$ cat config.mk
export PLATFORM = ihp-sg13g2
export DESIGN_NAME = w_ptr_full_gen
export DESIGN_NICKNAME = d
export VERILOG_FILES = /design/src/rtl/w_ptr_full_gen.sv
export SDC_FILE = /design/constraint.sdc
export NUM_CORES = 1
export LEC_CHECK = 0
export BUFFER_PORTS_ARGS = -buffer_cell sg13g2_buf_2
export CORE_UTILIZATION = 50
export DETAILED_ROUTE_END_ITERATION = 8
export PLACE_DENSITY_LB_ADDON = 0.05
export SYNTH_ARGS = -nofsm -noshare
export SYNTH_HDL_FRONTEND = slang
export SYNTH_SLANG_ARGS = --single-unit
$ cat constraint.sdc
create_clock -name CLK -period 5.2 [get_ports CLK]
set_input_delay 0.52 -clock CLK [delete_from_list [all_inputs] [get_ports CLK]]
set_output_delay 0.52 -clock CLK [all_outputs]
set_load 0.01 [all_outputs]
$ cat src/rtl/w_ptr_full_gen.sv
// Write-side pointer and full-flag generator for the 10-deep Johnson-coded FIFO.
// Produces the write strobe/address, Johnson write pointer and full/almost-full/level/overflow status.
module w_ptr_full_gen #(
    parameter int SIZE     = 4,
    parameter int AF_LEVEL = 7
) (
    input  logic            CLK,
    input  logic            RST,
    input  logic            INC,
    input  logic [SIZE:0]   R_PTR,
    output logic            W_EN,
    output logic [SIZE-1:0] W_ADDR,
    output logic [SIZE:0]   W_PTR,
    output logic            W_FULL,
    output logic            W_AFULL,
    output logic [SIZE-1:0] W_LEVEL,
    output logic            W_OVF
);

    localparam int              DEPTH     = 2 * (SIZE + 1);
    localparam logic [SIZE:0]   DEPTH_P   = (SIZE+1)'(DEPTH);
    localparam logic [SIZE:0]   AF_P      = (SIZE+1)'(AF_LEVEL);
    localparam logic [SIZE-1:0] LAST_ADDR = SIZE'(DEPTH - 1);

    logic [SIZE:0]   rq1;
    logic [SIZE:0]   rq2;
    logic [SIZE:0]   ptr_nxt;
    logic [SIZE-1:0] addr_nxt;
    logic [SIZE:0]   level_nxt;
    logic            full_nxt;
    logic            afull_nxt;

    function automatic logic [SIZE:0] johnson_succ(input logic [SIZE:0] p);
        return {p[SIZE-1:0], ~p[SIZE]};
    endfunction

    // Position of a Johnson code in the sequence; illegal codes decode by the same rule.
    function automatic logic [SIZE:0] johnson_index(input logic [SIZE:0] p);
        logic [SIZE:0] ones;
        ones = '0;
        for (int i = 0; i <= SIZE; i++) begin
            ones = ones + {{SIZE{1'b0}}, p[i]};
        end
        return p[SIZE] ? (DEPTH_P - ones) : ones;
    endfunction

    assign W_EN = INC & ~W_FULL & ~RST;

    always_comb begin
        ptr_nxt   = W_PTR;
        addr_nxt  = W_ADDR;
        if (W_EN) begin
            ptr_nxt  = johnson_succ(W_PTR);
            addr_nxt = (W_ADDR == LAST_ADDR) ? '0 : W_ADDR + SIZE'(1);
        end
        level_nxt = johnson_index(ptr_nxt) + DEPTH_P - johnson_index(rq2);
        if (level_nxt >= DEPTH_P) begin
            level_nxt = level_nxt - DEPTH_P;
        end
        full_nxt  = (johnson_succ(ptr_nxt) == rq2);
        afull_nxt = (level_nxt >= AF_P);
    end

    // Status is recomputed every edge so read-side progress is seen without a write.
    always_ff @(posedge CLK) begin
        if (RST) begin
            rq1     <= '0;
            rq2     <= '0;
            W_ADDR  <= '0;
            W_PTR   <= '0;
            W_LEVEL <= '0;
            W_FULL  <= 1'b0;
            W_AFULL <= 1'b0;
            W_OVF   <= 1'b0;
        end else begin
            rq1     <= R_PTR;
            rq2     <= rq1;
            W_ADDR  <= addr_nxt;
            W_PTR   <= ptr_nxt;
            W_LEVEL <= level_nxt[SIZE-1:0];
            W_FULL  <= full_nxt;
            W_AFULL <= afull_nxt;
            if (INC && W_FULL) begin
                W_OVF <= 1'b1;
            end
        end
    end

endmodule
$ cat ihp-sg13g2_excerpts/config.mk
# From ihp-sg13g2/config.mk (excerpt)
# A value set with ?= is a default, which the design's own settings replace.
export DONT_USE_CELLS += \
sg13g2_lgcp_1 \
sg13g2_sighold \
sg13g2_slgcp_1 \
sg13g2_dfrbp_2
export CORE_MARGIN ?= 17.5
export PLACE_DENSITY ?= 0.65
export MIN_ROUTING_LAYER    ?= Metal2
export MAX_ROUTING_LAYER    ?= Metal5
$ cat ihp-sg13g2_excerpts/tech.lef
# From ihp-sg13g2/lef/sg13g2_tech.lef (excerpt)
LAYER Metal1
  TYPE ROUTING ;
  DIRECTION HORIZONTAL ;
  PITCH 0.42 ;
  WIDTH 0.16 ;
END Metal1
LAYER Metal2
  TYPE ROUTING ;
  DIRECTION VERTICAL ;
  PITCH 0.48 ;
  WIDTH 0.20 ;
END Metal2
LAYER Metal3
  TYPE ROUTING ;
  DIRECTION HORIZONTAL ;
  PITCH 0.42 ;
  WIDTH 0.20 ;
END Metal3
LAYER Metal4
  TYPE ROUTING ;
  DIRECTION VERTICAL ;
  PITCH 0.48 ;
  WIDTH 0.20 ;
END Metal4
LAYER Metal5
  TYPE ROUTING ;
  DIRECTION HORIZONTAL ;
  PITCH 0.42 ;
  WIDTH 0.20 ;
END Metal5
# From ihp-sg13g2/lef/sg13g2_stdcell.lef (excerpt)
SITE CoreSite
  CLASS CORE ;
  SIZE 0.48 BY 3.78 ;
END CoreSite
$ cat ihp-sg13g2_excerpts/setRC.tcl
# From ihp-sg13g2/setRC.tcl (excerpt)
# kohm/um and pF/um, for estimates until the routed wires are extracted.
set_layer_rc -layer Metal2 -resistance 2.53519E-03 -capacitance 1.69121E-04
set_layer_rc -layer Metal3 -resistance 1.54329E-03 -capacitance 1.82832E-04
set_layer_rc -layer Metal4 -resistance 6.31424E-04 -capacitance 1.66454E-04
set_layer_rc -layer Metal5 -resistance 6.84051E-04 -capacitance 8.57431E-05
set_wire_rc -signal -resistance 2.07259E-03 -capacitance 1.73072E-04
set_wire_rc -clock -resistance 2.48603E-03 -capacitance 1.44812E-04
$ cat ihp-sg13g2_excerpts/cells.lib
/* Parts of the Liberty data used for synthesis and timing (excerpt, values as in the source). It
   holds, for a selection of cell families, the type with the most instances after synthesis (run
   1). Some cells of the worst setup path after synthesis (run 1) are included. Delay tables are
   given for some arcs of that path, cut to the rows and columns near its slews and loads. Where
   several tables fit an arc's edges, the slowest sets its delay; tables that set no delay on this
   path are left out. The other tables are samples, cut to their first index points. Everything else
   is left out. */
/* ihp-sg13g2/lib/sg13g2_stdcell_typ_1p20V_25C.lib */
library (sg13g2_stdcell_typ_1p20V_25C) {
  delay_model : table_lookup;
  capacitive_load_unit (1,pf);
  leakage_power_unit : "1pW";
  time_unit : "1ns";
  voltage_unit : "1V";
  input_threshold_pct_fall : 50;
  input_threshold_pct_rise : 50;
  nom_temperature : 25;
  nom_voltage : 1.2;
  output_threshold_pct_fall : 50;
  output_threshold_pct_rise : 50;
  slew_lower_threshold_pct_fall : 20;
  slew_lower_threshold_pct_rise : 20;
  slew_upper_threshold_pct_fall : 80;
  slew_upper_threshold_pct_rise : 80;
  operating_conditions (sg13g2_stdcell_typ_1p20V_25C) {
    process : 1;
    temperature : 25;
    voltage : 1.2;
  }
  lu_table_template (TIMING_DELAY_7x7ds1) {
    variable_1 : input_net_transition;
    variable_2 : total_output_net_capacitance;
  }
  power_lut_template (passive_POWER_7x1ds1) {
    variable_1 : input_transition_time;
  }
  cell (sg13g2_a21o_1) {
    area : 12.7008;
    pin (X) {
      direction : "output";
      function : "((A1*A2)+B1)";
      timing () {
        related_pin : "A1";
        timing_sense : positive_unate;
        timing_type : combinational;
        when : "!B1";
        cell_rise (TIMING_DELAY_7x7ds1) {
          index_1 ("0.174, 0.3294");
          index_2 ("0.001, 0.0234, 0.039");
          values ( \
            "0.142067, 0.214006, 0.258032", \
            "0.179515, 0.252822, 0.297045" \
          );
        }
      }
    }
    pin (A1) {
      direction : "input";
      capacitance : 0.00271758;
      rise_capacitance : 0.00270998;
      fall_capacitance : 0.00272519;
    }
    pin (A2) {
      direction : "input";
      capacitance : 0.00280734;
      rise_capacitance : 0.00285139;
      fall_capacitance : 0.00276328;
    }
    pin (B1) {
      direction : "input";
      capacitance : 0.00263163;
      rise_capacitance : 0.00269596;
      fall_capacitance : 0.00256731;
    }
  }
  cell (sg13g2_a21oi_1) {
    area : 9.072;
    cell_leakage_power : 114.477;
    pin (Y) {
      direction : "output";
      function : "!((A1*A2)+B1)";
    }
    pin (A1) {
      direction : "input";
      capacitance : 0.00301392;
      rise_capacitance : 0.00298592;
      fall_capacitance : 0.00304192;
    }
    pin (A2) {
      direction : "input";
      capacitance : 0.00304949;
      rise_capacitance : 0.00309582;
      fall_capacitance : 0.00300316;
    }
    pin (B1) {
      direction : "input";
      capacitance : 0.00287829;
      rise_capacitance : 0.0029488;
      fall_capacitance : 0.00280779;
    }
  }
  cell (sg13g2_buf_8) {
    area : 23.5872;
    pin (X) {
      direction : "output";
      function : "A";
      timing () {
        related_pin : "A";
        timing_sense : positive_unate;
        timing_type : combinational;
        cell_rise (TIMING_DELAY_7x7ds1) {
          index_1 ("0.0186, 0.0966, 0.174");
          index_2 ("0.001, 0.1872, 0.312");
          values ( \
            "0.0558704, 0.128711, 0.172578", \
            "0.0936785, 0.167695, 0.211413", \
            "0.118276, 0.194256, 0.23788" \
          );
        }
      }
    }
    pin (A) {
      direction : "input";
      capacitance : 0.00856578;
      rise_capacitance : 0.00870885;
      fall_capacitance : 0.00842272;
    }
  }
  cell (sg13g2_dfrbpq_1) {
    area : 48.9888;
    cell_leakage_power : 510.516;
    pin (Q) {
      direction : "output";
      function : "IQ";
    }
    pin (CLK) {
      direction : "input";
      capacitance : 0.00276968;
      rise_capacitance : 0.00296935;
      fall_capacitance : 0.00253673;
      internal_power () {
        rise_power (passive_POWER_7x1ds1) {
          index_1 ("0.0186, 0.0966, 0.174");
          values ( \
            "0.0110468, 0.0106605, 0.0106869" \
          );
        }
      }
    }
    pin (D) {
      direction : "input";
      capacitance : 0.00141962;
      rise_capacitance : 0.00140953;
      fall_capacitance : 0.00142972;
    }
    pin (RESET_B) {
      direction : "input";
      capacitance : 0.00508666;
      rise_capacitance : 0.00509659;
      fall_capacitance : 0.00507838;
    }
    ff (IQ,IQN) {
      clear : "RESET_B'";
      clocked_on : "CLK";
      next_state : "D";
    }
  }
  cell (sg13g2_inv_4) {
    area : 10.8864;
    pin (Y) {
      direction : "output";
      function : "!(A)";
      timing () {
        related_pin : "A";
        timing_sense : negative_unate;
        timing_type : combinational;
        cell_rise (TIMING_DELAY_7x7ds1) {
          index_1 ("0.0186, 0.0966, 0.174");
          index_2 ("0.001, 0.0936");
          values ( \
            "0.01671, 0.0844096", \
            "0.031066, 0.126824", \
            "0.0379709, 0.16034" \
          );
        }
      }
    }
    pin (A) {
      direction : "input";
      capacitance : 0.0112211;
      rise_capacitance : 0.0114223;
      fall_capacitance : 0.0110198;
    }
  }
  cell (sg13g2_nand4_1) {
    area : 10.8864;
    pin (Y) {
      direction : "output";
      function : "!(A*B*C*D)";
      timing () {
        related_pin : "C";
        timing_sense : negative_unate;
        timing_type : combinational;
        cell_fall (TIMING_DELAY_7x7ds1) {
          index_1 ("0.0186, 0.0966");
          index_2 ("0.001, 0.0234");
          values ( \
            "0.0791897, 0.257114", \
            "0.10484, 0.287102" \
          );
        }
      }
    }
    pin (A) {
      direction : "input";
      capacitance : 0.00287103;
      rise_capacitance : 0.00290247;
      fall_capacitance : 0.00283958;
    }
    pin (B) {
      direction : "input";
      capacitance : 0.00301034;
      rise_capacitance : 0.00310698;
      fall_capacitance : 0.00291369;
    }
    pin (C) {
      direction : "input";
      capacitance : 0.00302907;
      rise_capacitance : 0.00313842;
      fall_capacitance : 0.00291972;
    }
    pin (D) {
      direction : "input";
      capacitance : 0.00299934;
      rise_capacitance : 0.00312127;
      fall_capacitance : 0.00287742;
    }
  }
  cell (sg13g2_nor4_1) {
    area : 10.8864;
    pin (Y) {
      direction : "output";
      function : "!(A+B+C+D)";
      timing () {
        related_pin : "B";
        timing_sense : negative_unate;
        timing_type : combinational;
        cell_rise (TIMING_DELAY_7x7ds1) {
          index_1 ("0.0186, 0.0966, 0.174");
          index_2 ("0.001, 0.0234");
          values ( \
            "0.110973, 0.377816", \
            "0.136035, 0.404107", \
            "0.152795, 0.425111" \
          );
        }
      }
    }
    pin (A) {
      direction : "input";
      capacitance : 0.00298675;
      rise_capacitance : 0.0029524;
      fall_capacitance : 0.00302109;
    }
    pin (B) {
      direction : "input";
      capacitance : 0.003003;
      rise_capacitance : 0.00299387;
      fall_capacitance : 0.00301212;
    }
    pin (C) {
      direction : "input";
      capacitance : 0.00297233;
      rise_capacitance : 0.00298617;
      fall_capacitance : 0.00295848;
    }
    pin (D) {
      direction : "input";
      capacitance : 0.00283259;
      rise_capacitance : 0.00292446;
      fall_capacitance : 0.00274073;
    }
  }
  cell (sg13g2_o21ai_1) {
    area : 9.072;
    cell_leakage_power : 126.64;
    pin (Y) {
      direction : "output";
      function : "!((A1+A2)*B1)";
    }
    pin (A1) {
      direction : "input";
      capacitance : 0.00337155;
      rise_capacitance : 0.00346418;
      fall_capacitance : 0.00327892;
    }
    pin (A2) {
      direction : "input";
      capacitance : 0.0033406;
      rise_capacitance : 0.00352754;
      fall_capacitance : 0.00315366;
    }
    pin (B1) {
      direction : "input";
      capacitance : 0.00320963;
      rise_capacitance : 0.00329962;
      fall_capacitance : 0.00311964;
    }
  }
  cell (sg13g2_xnor2_1) {
    area : 14.5152;
    cell_leakage_power : 194.767;
    pin (Y) {
      direction : "output";
      function : "!(A^B)";
      timing () {
        related_pin : "B";
        timing_sense : non_unate;
        timing_type : combinational;
        cell_rise (TIMING_DELAY_7x7ds1) {
          index_1 ("0.174, 0.3294, 0.6408");
          index_2 ("0.001, 0.0234, 0.039");
          values ( \
            "0.0931871, 0.250497, 0.341779", \
            "0.117208, 0.310498, 0.410206", \
            "0.149833, 0.402467, 0.524303" \
          );
        }
      }
    }
    pin (A) {
      direction : "input";
      capacitance : 0.00562179;
      rise_capacitance : 0.00565498;
      fall_capacitance : 0.0055886;
    }
    pin (B) {
      direction : "input";
      capacitance : 0.00508831;
      rise_capacitance : 0.00510961;
      fall_capacitance : 0.00506701;
    }
  }
}
Use of the excerpt's cells after synthesis (run 1)
{"cell_type": "dfrbpq_1", "count": 26, "area_um2": 1273.7}
{"cell_type": "a21oi_1", "count": 22, "area_um2": 199.6}
{"cell_type": "xnor2_1", "count": 18, "area_um2": 261.3}
{"cell_type": "o21ai_1", "count": 17, "area_um2": 154.2}
{"cell_type": "a21o_1", "count": 12, "area_um2": 152.4}
{"cell_type": "nand4_1", "count": 6, "area_um2": 65.3}
{"cell_type": "nor4_1", "count": 6, "area_um2": 65.3}
{"cell_type": "buf_8", "count": 1, "area_um2": 23.6}
{"cell_type": "inv_4", "count": 1, "area_um2": 10.9}
{"cell_type": "types not in the excerpt (21)", "count": 136, "area_um2": 1231.8}
{"cell_type": "total", "count": 245, "area_um2": 3438.1}

Cell delays on the worst setup path before layout (run 1)
OpenSTA, ideal clock, no wires.
{"block": "synth_path_start", "kind": "input -> register", "port_arrival_ns": 0.5200}
{"cell_type": "nor2b_2", "pins": "B_N to Y", "edge_in_out": "rise to rise", "input_slew_ns": 0.0000, "fanout": 1, "load_cap_pF": 0.0087, "cell_delay_ns": 0.0923}
{"cell_type": "buf_8", "pins": "A to X", "edge_in_out": "rise to rise", "input_slew_ns": 0.0627, "fanout": 10, "load_cap_pF": 0.0330, "cell_delay_ns": 0.0899}
{"cell_type": "nand2_2", "pins": "B to Y", "edge_in_out": "rise to fall", "input_slew_ns": 0.0317, "fanout": 4, "load_cap_pF": 0.0199, "cell_delay_ns": 0.0795}
{"cell_type": "inv_4", "pins": "A to Y", "edge_in_out": "fall to rise", "input_slew_ns": 0.0768, "fanout": 8, "load_cap_pF": 0.0314, "cell_delay_ns": 0.0565}
{"cell_type": "a21o_1", "pins": "B1 to X", "edge_in_out": "rise to rise", "input_slew_ns": 0.0486, "fanout": 1, "load_cap_pF": 0.0031, "cell_delay_ns": 0.0724}
{"cell_type": "nand4_1", "pins": "C to Y", "edge_in_out": "rise to fall", "input_slew_ns": 0.0293, "fanout": 5, "load_cap_pF": 0.0168, "cell_delay_ns": 0.2084}
{"cell_type": "xnor2_1", "pins": "B to Y", "edge_in_out": "fall to rise", "input_slew_ns": 0.2174, "fanout": 9, "load_cap_pF": 0.0263, "cell_delay_ns": 0.2844}
{"cell_type": "a21o_1", "pins": "A1 to X", "edge_in_out": "rise to rise", "input_slew_ns": 0.2620, "fanout": 1, "load_cap_pF": 0.0029, "cell_delay_ns": 0.1695}
{"cell_type": "a221oi_1", "pins": "B1 to Y", "edge_in_out": "rise to fall", "input_slew_ns": 0.0348, "fanout": 2, "load_cap_pF": 0.0060, "cell_delay_ns": 0.0741}
{"cell_type": "nor4_1", "pins": "B to Y", "edge_in_out": "fall to rise", "input_slew_ns": 0.0904, "fanout": 1, "load_cap_pF": 0.0028, "cell_delay_ns": 0.1562}
{"cell_type": "a21o_1", "pins": "A2 to X", "edge_in_out": "rise to rise", "input_slew_ns": 0.1151, "fanout": 1, "load_cap_pF": 0.0014, "cell_delay_ns": 0.1250}
{"block": "synth_capture", "arrival_ns": 1.9282, "required_time_ns": 5.0831, "setup_slack_ns": 3.1550}

==> results of run 1 <==
layout make-up:
class / instances / area [um2] / area share, %
clock buffers: 5 / 72.6 / 1.86
clock inverters: 2 / 10.9 / 0.279
inverters: 10 / 61.7 / 1.58
multi-input cells: 193 / 1960 / 50.2
flip-flops and latches: 26 / 1270 / 32.7
tie cells: 26 / 189 / 4.84
repair buffers: 40 / 334 / 8.56
flip-flops by register name, summed over array words and instances, names as in the netlist:
register  cells
W_ADDR        4
W_AFULL       1
W_FULL        1
W_LEVEL       4
W_OVF         1
W_PTR         5
rq1           5
rq2           5
metrics by stage:
| step | worst slack, ns | util [%] | hold WS [ns] | instances | area, um2 |
|---|---|---|---|---|---|
| global placement | 2.85 | 58.2 | 0.248 | 295 | 3820 |
| detailed placement | 2.77 | 58.2 | 0.249 | 295 | 3820 |
| finish | 2.94 | 59.5 | 0.261 | 302 | 3900 |
| floorplan | 3.15 | - | 0.246 | 270 | 3620 |
| CTS | 2.97 | 59.5 | 0.262 | 302 | 3900 |
| global route | 2.80 | 59.5 | 0.271 | 302 | 3900 |
cell families (layout without fill, tap and decap cells):
group                     Yosys count  count (layout)  share of synthesized area, %
and+or+nand+nor                   107             107                          28.0
AOI/OAI and AO/OA                  64              64                          19.7
DFF                                26              26                          37.0
buffers and inverters              25              57                          5.81
xor gates and xnor gates           22              22                          9.29
other                               1              26                         0.211
cell usage in the layout (no fill, tap or decap):
master / count
inv_2: 1
dfrbpq_1: 26
nor2b_2: 1
nand3b_1: 3
a221oi_1: 8
tiehi: 26
nor3_1: 11
and2_1: 6
nor2_1: 17
inv_4: 1
and3_1: 4
nand4_1: 6
nand3_1: 9
a21oi_1: 22
xor2_1: 4
xnor2_1: 18
a22oi_1: 5
inv_1: 10
a21o_1: 12
or2_1: 5
nor4_1: 6
nand2_2: 1
buf_4: 5
nand2b_1: 6
buf_1: 16
o21ai_1: 17
buf_2: 24
nor2b_1: 15
nand2_1: 17
report_power, final:
group	switching (mW)	internal, mW
sequential	0.00477	0.282
clock	0.0426	0.0367
combinational	0.0357	0.0267
layer usage:
metal / part of all wire [%] / global-route usage (%) / vias up / routed length, um
Metal4: 2.8 / 0.0342 / 2 / 168
Metal1: - / - / 967 / -
Metal2: 55 / 16.9 / 803 / 3240
Metal3: 42 / 8.69 / 39 / 2510
Metal5: 0.12 / 0 / - / 7
critical path: stages:
cell and delay, ns:
buf_2 0.06, nor2b_2 0.15, buf_1 0.19, nand2_2 0.13
inv_4 0.06, a21o_1 0.08, nand4_1 0.27, xnor2_1 0.17
buf_1 0.18, a21o_1 0.14, a221oi_1 0.09, nor4_1 0.18
a21o_1 0.14
how the worst max path moves through the flow:
stage	start	end	slack (ns)	cells past startpoint
CTS	INC	W_AFULL	2.97	13
global route	INC	W_AFULL	2.80	13
floorplan	INC	W_AFULL	3.15	11
finish	INC	W_AFULL	2.94	13
detailed placement	INC	W_AFULL	2.77	13
global placement	INC	W_AFULL	2.85	13
==> results.cfg, run 1 <==
[outcome]
status = finished, final reports clean

[placement]
finalWeightedCongestion = 0.465
port_buffers = 24
dpl.hpwl_um = 4560

[routing]
vias_per_cell = 6.00
detail-route-antenna-nets = 0
routed-via-count = 1811
drt_iter0_drc = 101
routed_wl_um = 5920
wl_per_cell_um = 19.6
first_pass_iters = 4
drc = 0

[sta]
rsz0062_at_grt = false
worst_pin_slew_ns = 0.285
min_period_ns = 2.26
period_share_pct = 43.6
drv_slew = 0
drv_fanout = 0
finalHoldViolCount = 0
slew_headroom_pct = 88.6
fmax_mhz = 442
clock_skew_ns = 0.00501
setup_viol = 0
fin_tns_setup_ns = 0

[floorplanning]
num_io_pins = 25
initial_utilization_pct = 52.5
n_tap_cell = 0
die_height_um = 118
core_area_um2 = 6550
die_w_um = 118
dieArea_um2 = 13900
placementRows = 21

[global_route]
grt_overflow = 0
grt_usage_pct = 6.14
grt_pass1_vias = 1729
grt_pass1_wl_um = 9730
antenna_found_initial = 0
grt_max_degree = 9

[power]
fin_total_pwr_mw = 0.429
ir_worst_vdd_v = 0.00106
power_density_nw_per_um2 = 110
p_leak_nw = 181

[synthesis]
synth_top_area_cell = dfrbpq_1
postSynthCellCount = 245
synth_flop_cell = dfrbpq_1
ys_seq_area_share_pct = 37.0
syn-cell-area_um2 = 3440
yosys_warnings = 1
avgSynthCellArea_um2 = 14.0
yosysUniqueCellTypes = 30
synth_seq_cells = 26
synth_common_cells = dfrbpq_1 (26), a21oi_1 (22), xnor2_1 (18)
synth_most_common_cell = dfrbpq_1
yosys.area.top_type_share_pct = 37.0
synth_area_leaders = dfrbpq_1 (37%), xnor2_1 (7.6%), a21oi_1 (5.8%)

[setup_path]
arrival_ns = 2.35
cp_max_fo = 8
r2r_cells = 11
cp-end-kind = flip-flop
regToRegSetupSlack_ns = 3.12
criticalPathCategory = input port to flip-flop
crit_required_ns = 5.28
r2r-end = W_AFULL
timing.rr.start = W_PTR[2]
startpoint_type = input port

[final_layout]
fill_cells = 364
area.growth.synth_to_final_pct = 13.4
drive_above_1_share_pct = 10.9
final_nets = 310
antennaDiodeCount = 0

[clocking]
post_cts_resized = 0
cts_num_sinks = 26
clock_latency_ns = 0.20
cts_tree = done
htreeDepth = 2
cts.path.max_buffers = 2
cts_buffers = 5
cts_root_buf = buf_4
cts_hold_buf = 0
clk_pin_slew_ns = 0.05
post-cts-setup-buffers = 0

[flow_run]
drv_cap = 0

[min_path]
hold_end = rq2[0]
min_path_type = flip-flop to flip-flop
hold_depth = 1
holdCritStartpoint = rq1[0]
No activity file was read; power rests on OpenSTA's default activity.
==> run 2: changes to the inputs <==
==> constraint.sdc (replaced) <==
create_clock -name CLK -period 2.1 [get_ports CLK]
set_input_delay 0.21 -clock CLK [delete_from_list [all_inputs] [get_ports CLK]]
set_output_delay 0.21 -clock CLK [all_outputs]
set_load 0.01 [all_outputs]
==> run 2 against run 1 <==
Net effect: register-to-register slack got worse by 2.9 ns; worst hold slack got worse by 0.10 ns; design area increased by 1.5%; clock power increased to 2.5 times the previous value; highest routed layer is now Metal4; largest cell class unchanged; wire length increased by 4.4%; global-route usage increased by 0.46 points.
==> results.cfg, run 2 (synthesis gave the netlist of run 1 again) <==
[outcome]
status = finished, final reports clean

[sta]
drv_fanout = 0
fmax_mhz = 530
clock_skew_ns = 0.00610
min_period_ns = 1.89
drv_slew = 0
worst_pin_slew_ns = 0.300
setup_viol = 0
finalHoldViolCount = 0
slew_headroom_pct = 88.0
period_share_pct = 89.8
fin_tns_setup_ns = 0
rsz0062_at_grt = false

[setup_path]
slowest_stage = xnor2_1
slowest_delay_ns = 0.29
crit_start = W_PTR[2]
timing.rr.start = W_PTR[2]
criticalPathCategory = flip-flop to flip-flop
crit_required_ns = 2.19
startpoint_type = flip-flop
path_common_cell = a21o_1
cp-end-kind = flip-flop
r2r_cells = 10
arrival_ns = 1.98
cp_max_fo = 8
worstPathCellList = buf_1 -> or2_1 -> a22oi_1 -> nand3b_1 -> nand4_1 -> xnor2_1 -> a21o_1 -> a221oi_1 -> nor4_1 -> a21o_1

[routing]
routed-via-count = 1829
wl_metal4_um = 280
wl_metal3_um = 2710
first_pass_iters = 4
detail-route-antenna-nets = 0
metal2_length_um = 3190
drc = 0
wl_per_cell_um = 20.0
vias_per_cell = 5.92
drt_iter0_drc = 96
routed_wl_um = 6180

[final_layout]
drive_above_1_share_pct = 11.7
largestRegisters = W_PTR: 5 flops, rq1: 5 flops, rq2: 5 flops
fill_cells = 369
final_cell_mix = dfrbpq_1 (26), tiehi (26), buf_2 (26), a21oi_1 (21), buf_1 (21)
seq_area_um2 = 1270
area.growth.synth_to_final_pct = 15.1
antennaDiodeCount = 0
final_nets = 317
fin_util_pct = 60.4
multi_input_area_um2 = 1960

[global_route]
grt_max_degree = 9
grt_pass1_vias = 1794
antenna_found_initial = 0
grt_pass1_wl_um = 10500
grt_usage_pct = 6.59
grt_overflow = 0

[power]
p_leak_nw = 177
p_int_mw = 0.857
combPwrFrac_pct = 15.0
power_frac_seq_pct = 66.3
power_frac_clock_pct = 18.6
p_sw_mw = 0.212
swShare_pct = 19.8
power_density_nw_per_um2 = 270
ir_worst_vdd_v = 0.00340

[clocking]
htreeDepth = 2
clk_pin_slew_ns = 0.05
cts_root_buf = buf_4
cts_buffers = 5
cts.path.max_buffers = 2
clock_latency_ns = 0.20
cts_tree = done
cts_num_sinks = 26

[floorplanning]
num_io_pins = 25
initial_utilization_pct = 52.5
die_height_um = 118
die_w_um = 118
placementRows = 21
core_area_um2 = 6550
n_tap_cell = 0
dieArea_um2 = 13900

[flow_run]
drv_cap = 0

[min_path]
holdCritStartpoint = R_PTR[3]
min_path_type = input port to flip-flop
hold_depth = 2

[placement]
port_buffers = 24
dpl.hpwl_um = 4760
finalWeightedCongestion = 0.492
## run 2: cell count changes in the layout (fill, tap and decap cells not counted), sizes merged
cell  change
buf       +7
## run 2: cell type report
type | count | area share [%]
multi-input cells | 193 | 49.6
flip-flops and latches | 26 | 32.2
repair buffers | 47 | 9.81
tie cells | 26 | 4.77
clock buffers | 5 | 1.83
inverters | 10 | 1.56
clock inverters | 2 | 0.275
## run 2: path summary, 6_finish.rpt
kind                  end  slack, ns
hold / removal     rq1[3]       0.16
hold reg to reg    rq2[4]       0.26
setup reg to reg  W_AFULL       0.21
setup / recovery  W_AFULL       0.21
## run 2: what timing repair did
| action | 4_1_cts | 5_1_grt |
|---|---|---|
| hold endpoints to repair | 0 | 0 |
| setup endpoints to repair | 0 | 1 |
| hold buffers | 0 | 0 |
| setup buffers | 0 | 0 |
| resized for setup | 0 | 1 |
## run 2: worst max-delay path, delay by kind of cell (launching register included)
kind | cells | cell delay, ns
AND/OR/NAND/NOR | 4 | 0.62
AO/OA/AOI/OAI | 4 | 0.52
XOR/XNOR | 1 | 0.29
flip-flops | 1 | 0.21
buffers and inverters | 1 | 0.13
## run 2: routing by layer
metal   vias to the layer above  share of wire, %  global-route usage (%)
Metal1                      983                 -                       -
Metal2                      793                52                    17.2
Metal3                       53                44                    9.85
Metal4                        0               4.5                   0.308
Metal5                        -                 0                       0
## run 2: stage by stage
stage	std cells	hold WS, ns	power (mW)	instance area, um2	setup slack [ns]
2_1_floorplan	270	0.246	0.832	3620	0.365
3_3_place_gp	302	0.247	0.876	3870	0.193
3_5_place_dp	302	0.248	0.876	3870	0.209
4_1_cts	309	0.148	1.08	3950	0.225
5_1_grt	309	0.139	1.12	3960	0.00414
6_report	309	0.157	1.07	3960	0.215
## run 2: power by group through the flow
stage / sequential (mW) / combinational, mW / clock (mW)
after floorplan: 0.719 / 0.113 / 0
after global placement: 0.718 / 0.158 / 0
after detailed placement: 0.718 / 0.158 / 0
after CTS: 0.709 / 0.159 / 0.208
after global routing: 0.710 / 0.182 / 0.231
final: 0.709 / 0.161 / 0.199
==> run 3: changes to the inputs <==
--- a/config.mk
+++ b/config.mk
@@ -9,6 +9,7 @@
 export CORE_UTILIZATION = 50
 export DETAILED_ROUTE_END_ITERATION = 8
 export PLACE_DENSITY_LB_ADDON = 0.05
+export REMOVE_ABC_BUFFERS = 1
 export SYNTH_ARGS = -nofsm -noshare
 export SYNTH_HDL_FRONTEND = slang
 export SYNTH_SLANG_ARGS = --single-unit
==> run 3 against run 2 <==
Net effect: critical path depth rose by 1; first-iteration DRC count stayed put; maximum frequency is essentially flat; sequential share of layout area is 0.13 points higher; clock power barely moved; die area unchanged; largest cell class unchanged; sequential cell count stayed put; combinational power is essentially flat; non-clock buffer count down 2; critical endpoint unchanged; design area decreased by 0.41%; worst hold slack improved by 0.0079 ns; via count is 0.93% lower; critical path type unchanged.
==> results.cfg, run 3 (synthesis gave the netlist of run 1 again) <==
[outcome]
status = finished, final reports clean

[clocking]
htreeDepth = 2
clk_pin_slew_ns = 0.05
cts.path.max_buffers = 2
cts_hold_buf = 0
cts_root_buf = buf_4
cts_buffers = 5
clock_latency_ns = 0.20
post_cts_resized = 0
cts_num_sinks = 26
cts_tree = done
post-cts-setup-buffers = 0

[setup_path]
r2r-end = W_AFULL
arrival_ns = 1.97
regToRegSetupSlack_ns = 0.22
cp_max_fo = 8
cp-end-kind = flip-flop
timing.rr.start = W_PTR[3]
crit_start = W_PTR[3]
startpoint_type = flip-flop
r2r_cells = 11
crit_required_ns = 2.18
criticalPathCategory = flip-flop to flip-flop

[sta]
worst_pin_slew_ns = 0.267
fin_ws_ns = 0.216
drv_slew = 0
finalHoldViolCount = 0
clock_skew_ns = 0.00860
fmax_mhz = 531
period_share_pct = 89.7
holdWs_ns = 0.165
fin_tns_setup_ns = 0
rsz0062_at_grt = false
drv_fanout = 0
setup_viol = 0
slew_headroom_pct = 89.4
min_period_ns = 1.88

[global_route]
grt_overflow = 0
grt_pass1_vias = 1760
grt_pass1_wl_um = 10600
grt_usage_pct = 6.57
grt_max_degree = 9
antenna_found_initial = 0

[placement]
port_buffers = 24
pre_cts_ws_ns = 0.115
finalWeightedCongestion = 0.507
dpl.hpwl_um = 4950

[min_path]
hold_depth = 2
hold_end = rq1[0]
min_path_type = input port to flip-flop
holdCritStartpoint = R_PTR[0]

[final_layout]
antennaDiodeCount = 0
largestRegisters = W_PTR: 5 flops, rq1: 5 flops, rq2: 5 flops
area.growth.synth_to_final_pct = 14.7
drive_above_1_share_pct = 11.4
final_cell_mix = dfrbpq_1 (26), tiehi (26), buf_2 (25), a21oi_1 (21), buf_1 (20)
final_nets = 315

[floorplanning]
num_io_pins = 25
die_height_um = 118
n_tap_cell = 0
core_area_um2 = 6550
initial_utilization_pct = 52.5
dieArea_um2 = 13900
placementRows = 21
die_w_um = 118

[routing]
detail-route-antenna-nets = 0
drc = 0
routed-via-count = 1812
vias_per_cell = 5.90
routed_wl_um = 6370
drt_iter0_drc = 96
wl_per_cell_um = 20.7
first_pass_iters = 4

[power]
p_leak_nw = 176
ir_worst_vdd_v = 0.00400
power_density_nw_per_um2 = 271

[flow_run]
drv_cap = 0
-- run 3: changes by cell type in the layout (fill, tap and decap cells not counted), sizes merged --
cell and change:
buf -2
-- run 3: metrics by stage --
| step | instances | util, % | cell area (um2) | total power, mW |
|---|---|---|---|---|
| floorplan | 255 | - | 3480 | 0.822 |
| global placement | 300 | 58.8 | 3850 | 0.874 |
| detailed placement | 300 | 58.8 | 3850 | 0.876 |
| CTS | 307 | 60.0 | 3940 | 1.08 |
| global route | 307 | 60.2 | 3940 | 1.12 |
| finish | 307 | 60.2 | 3940 | 1.07 |
-- run 3: cell type report --
cell class	count	area, um2
multi-input combinational	193	1960
timing repair buffer	45	372
clock inverter	2	10.9
tie	26	189
sequential	26	1270
clock buffer	5	72.6
inverter	10	61.7
fill	373	2610
-- run 3: worst max-delay path, cell delays in order (launching register included) --
cell,delay (ns)
dfrbpq_1,0.28
buf_2,0.17
xnor2_1,0.12
xnor2_1,0.21
o21ai_1,0.14
a21o_1,0.19
buf_1,0.13
o21ai_1,0.06
nand2_1,0.07
and3_1,0.11
nor4_1,0.15
a21o_1,0.14
-- run 3: report_power, final --
| group | internal [mW] | switching [mW] |
|---|---|---|
| combinational | 0.0670 | 0.0940 |
| clock | 0.0910 | 0.109 |
| sequential | 0.698 | 0.0112 |
| total | 0.856 | 0.214 |
-- run 3: how the worst max path moves through the flow --
stage | to | slack [ns]
6_report | W_AFULL | 0.22
3_5_place_dp | W_AFULL | 0.11
4_1_cts | W_AFULL | 0.07
5_1_grt | W_AFULL | 0.02
2_1_floorplan | W_AFULL | 0.22
3_3_place_gp | W_AFULL | 0.13
-- run 3: per-layer routing --
| metal | vias up | wire (um) | GRT usage [%] |
|---|---|---|---|
| Metal5 | - | 0 | 0 |
| Metal4 | 0 | 151 | 0.205 |
| Metal3 | 37 | 2730 | 9.74 |
| Metal2 | 802 | 3490 | 17.3 |
| Metal1 | 973 | - | - |
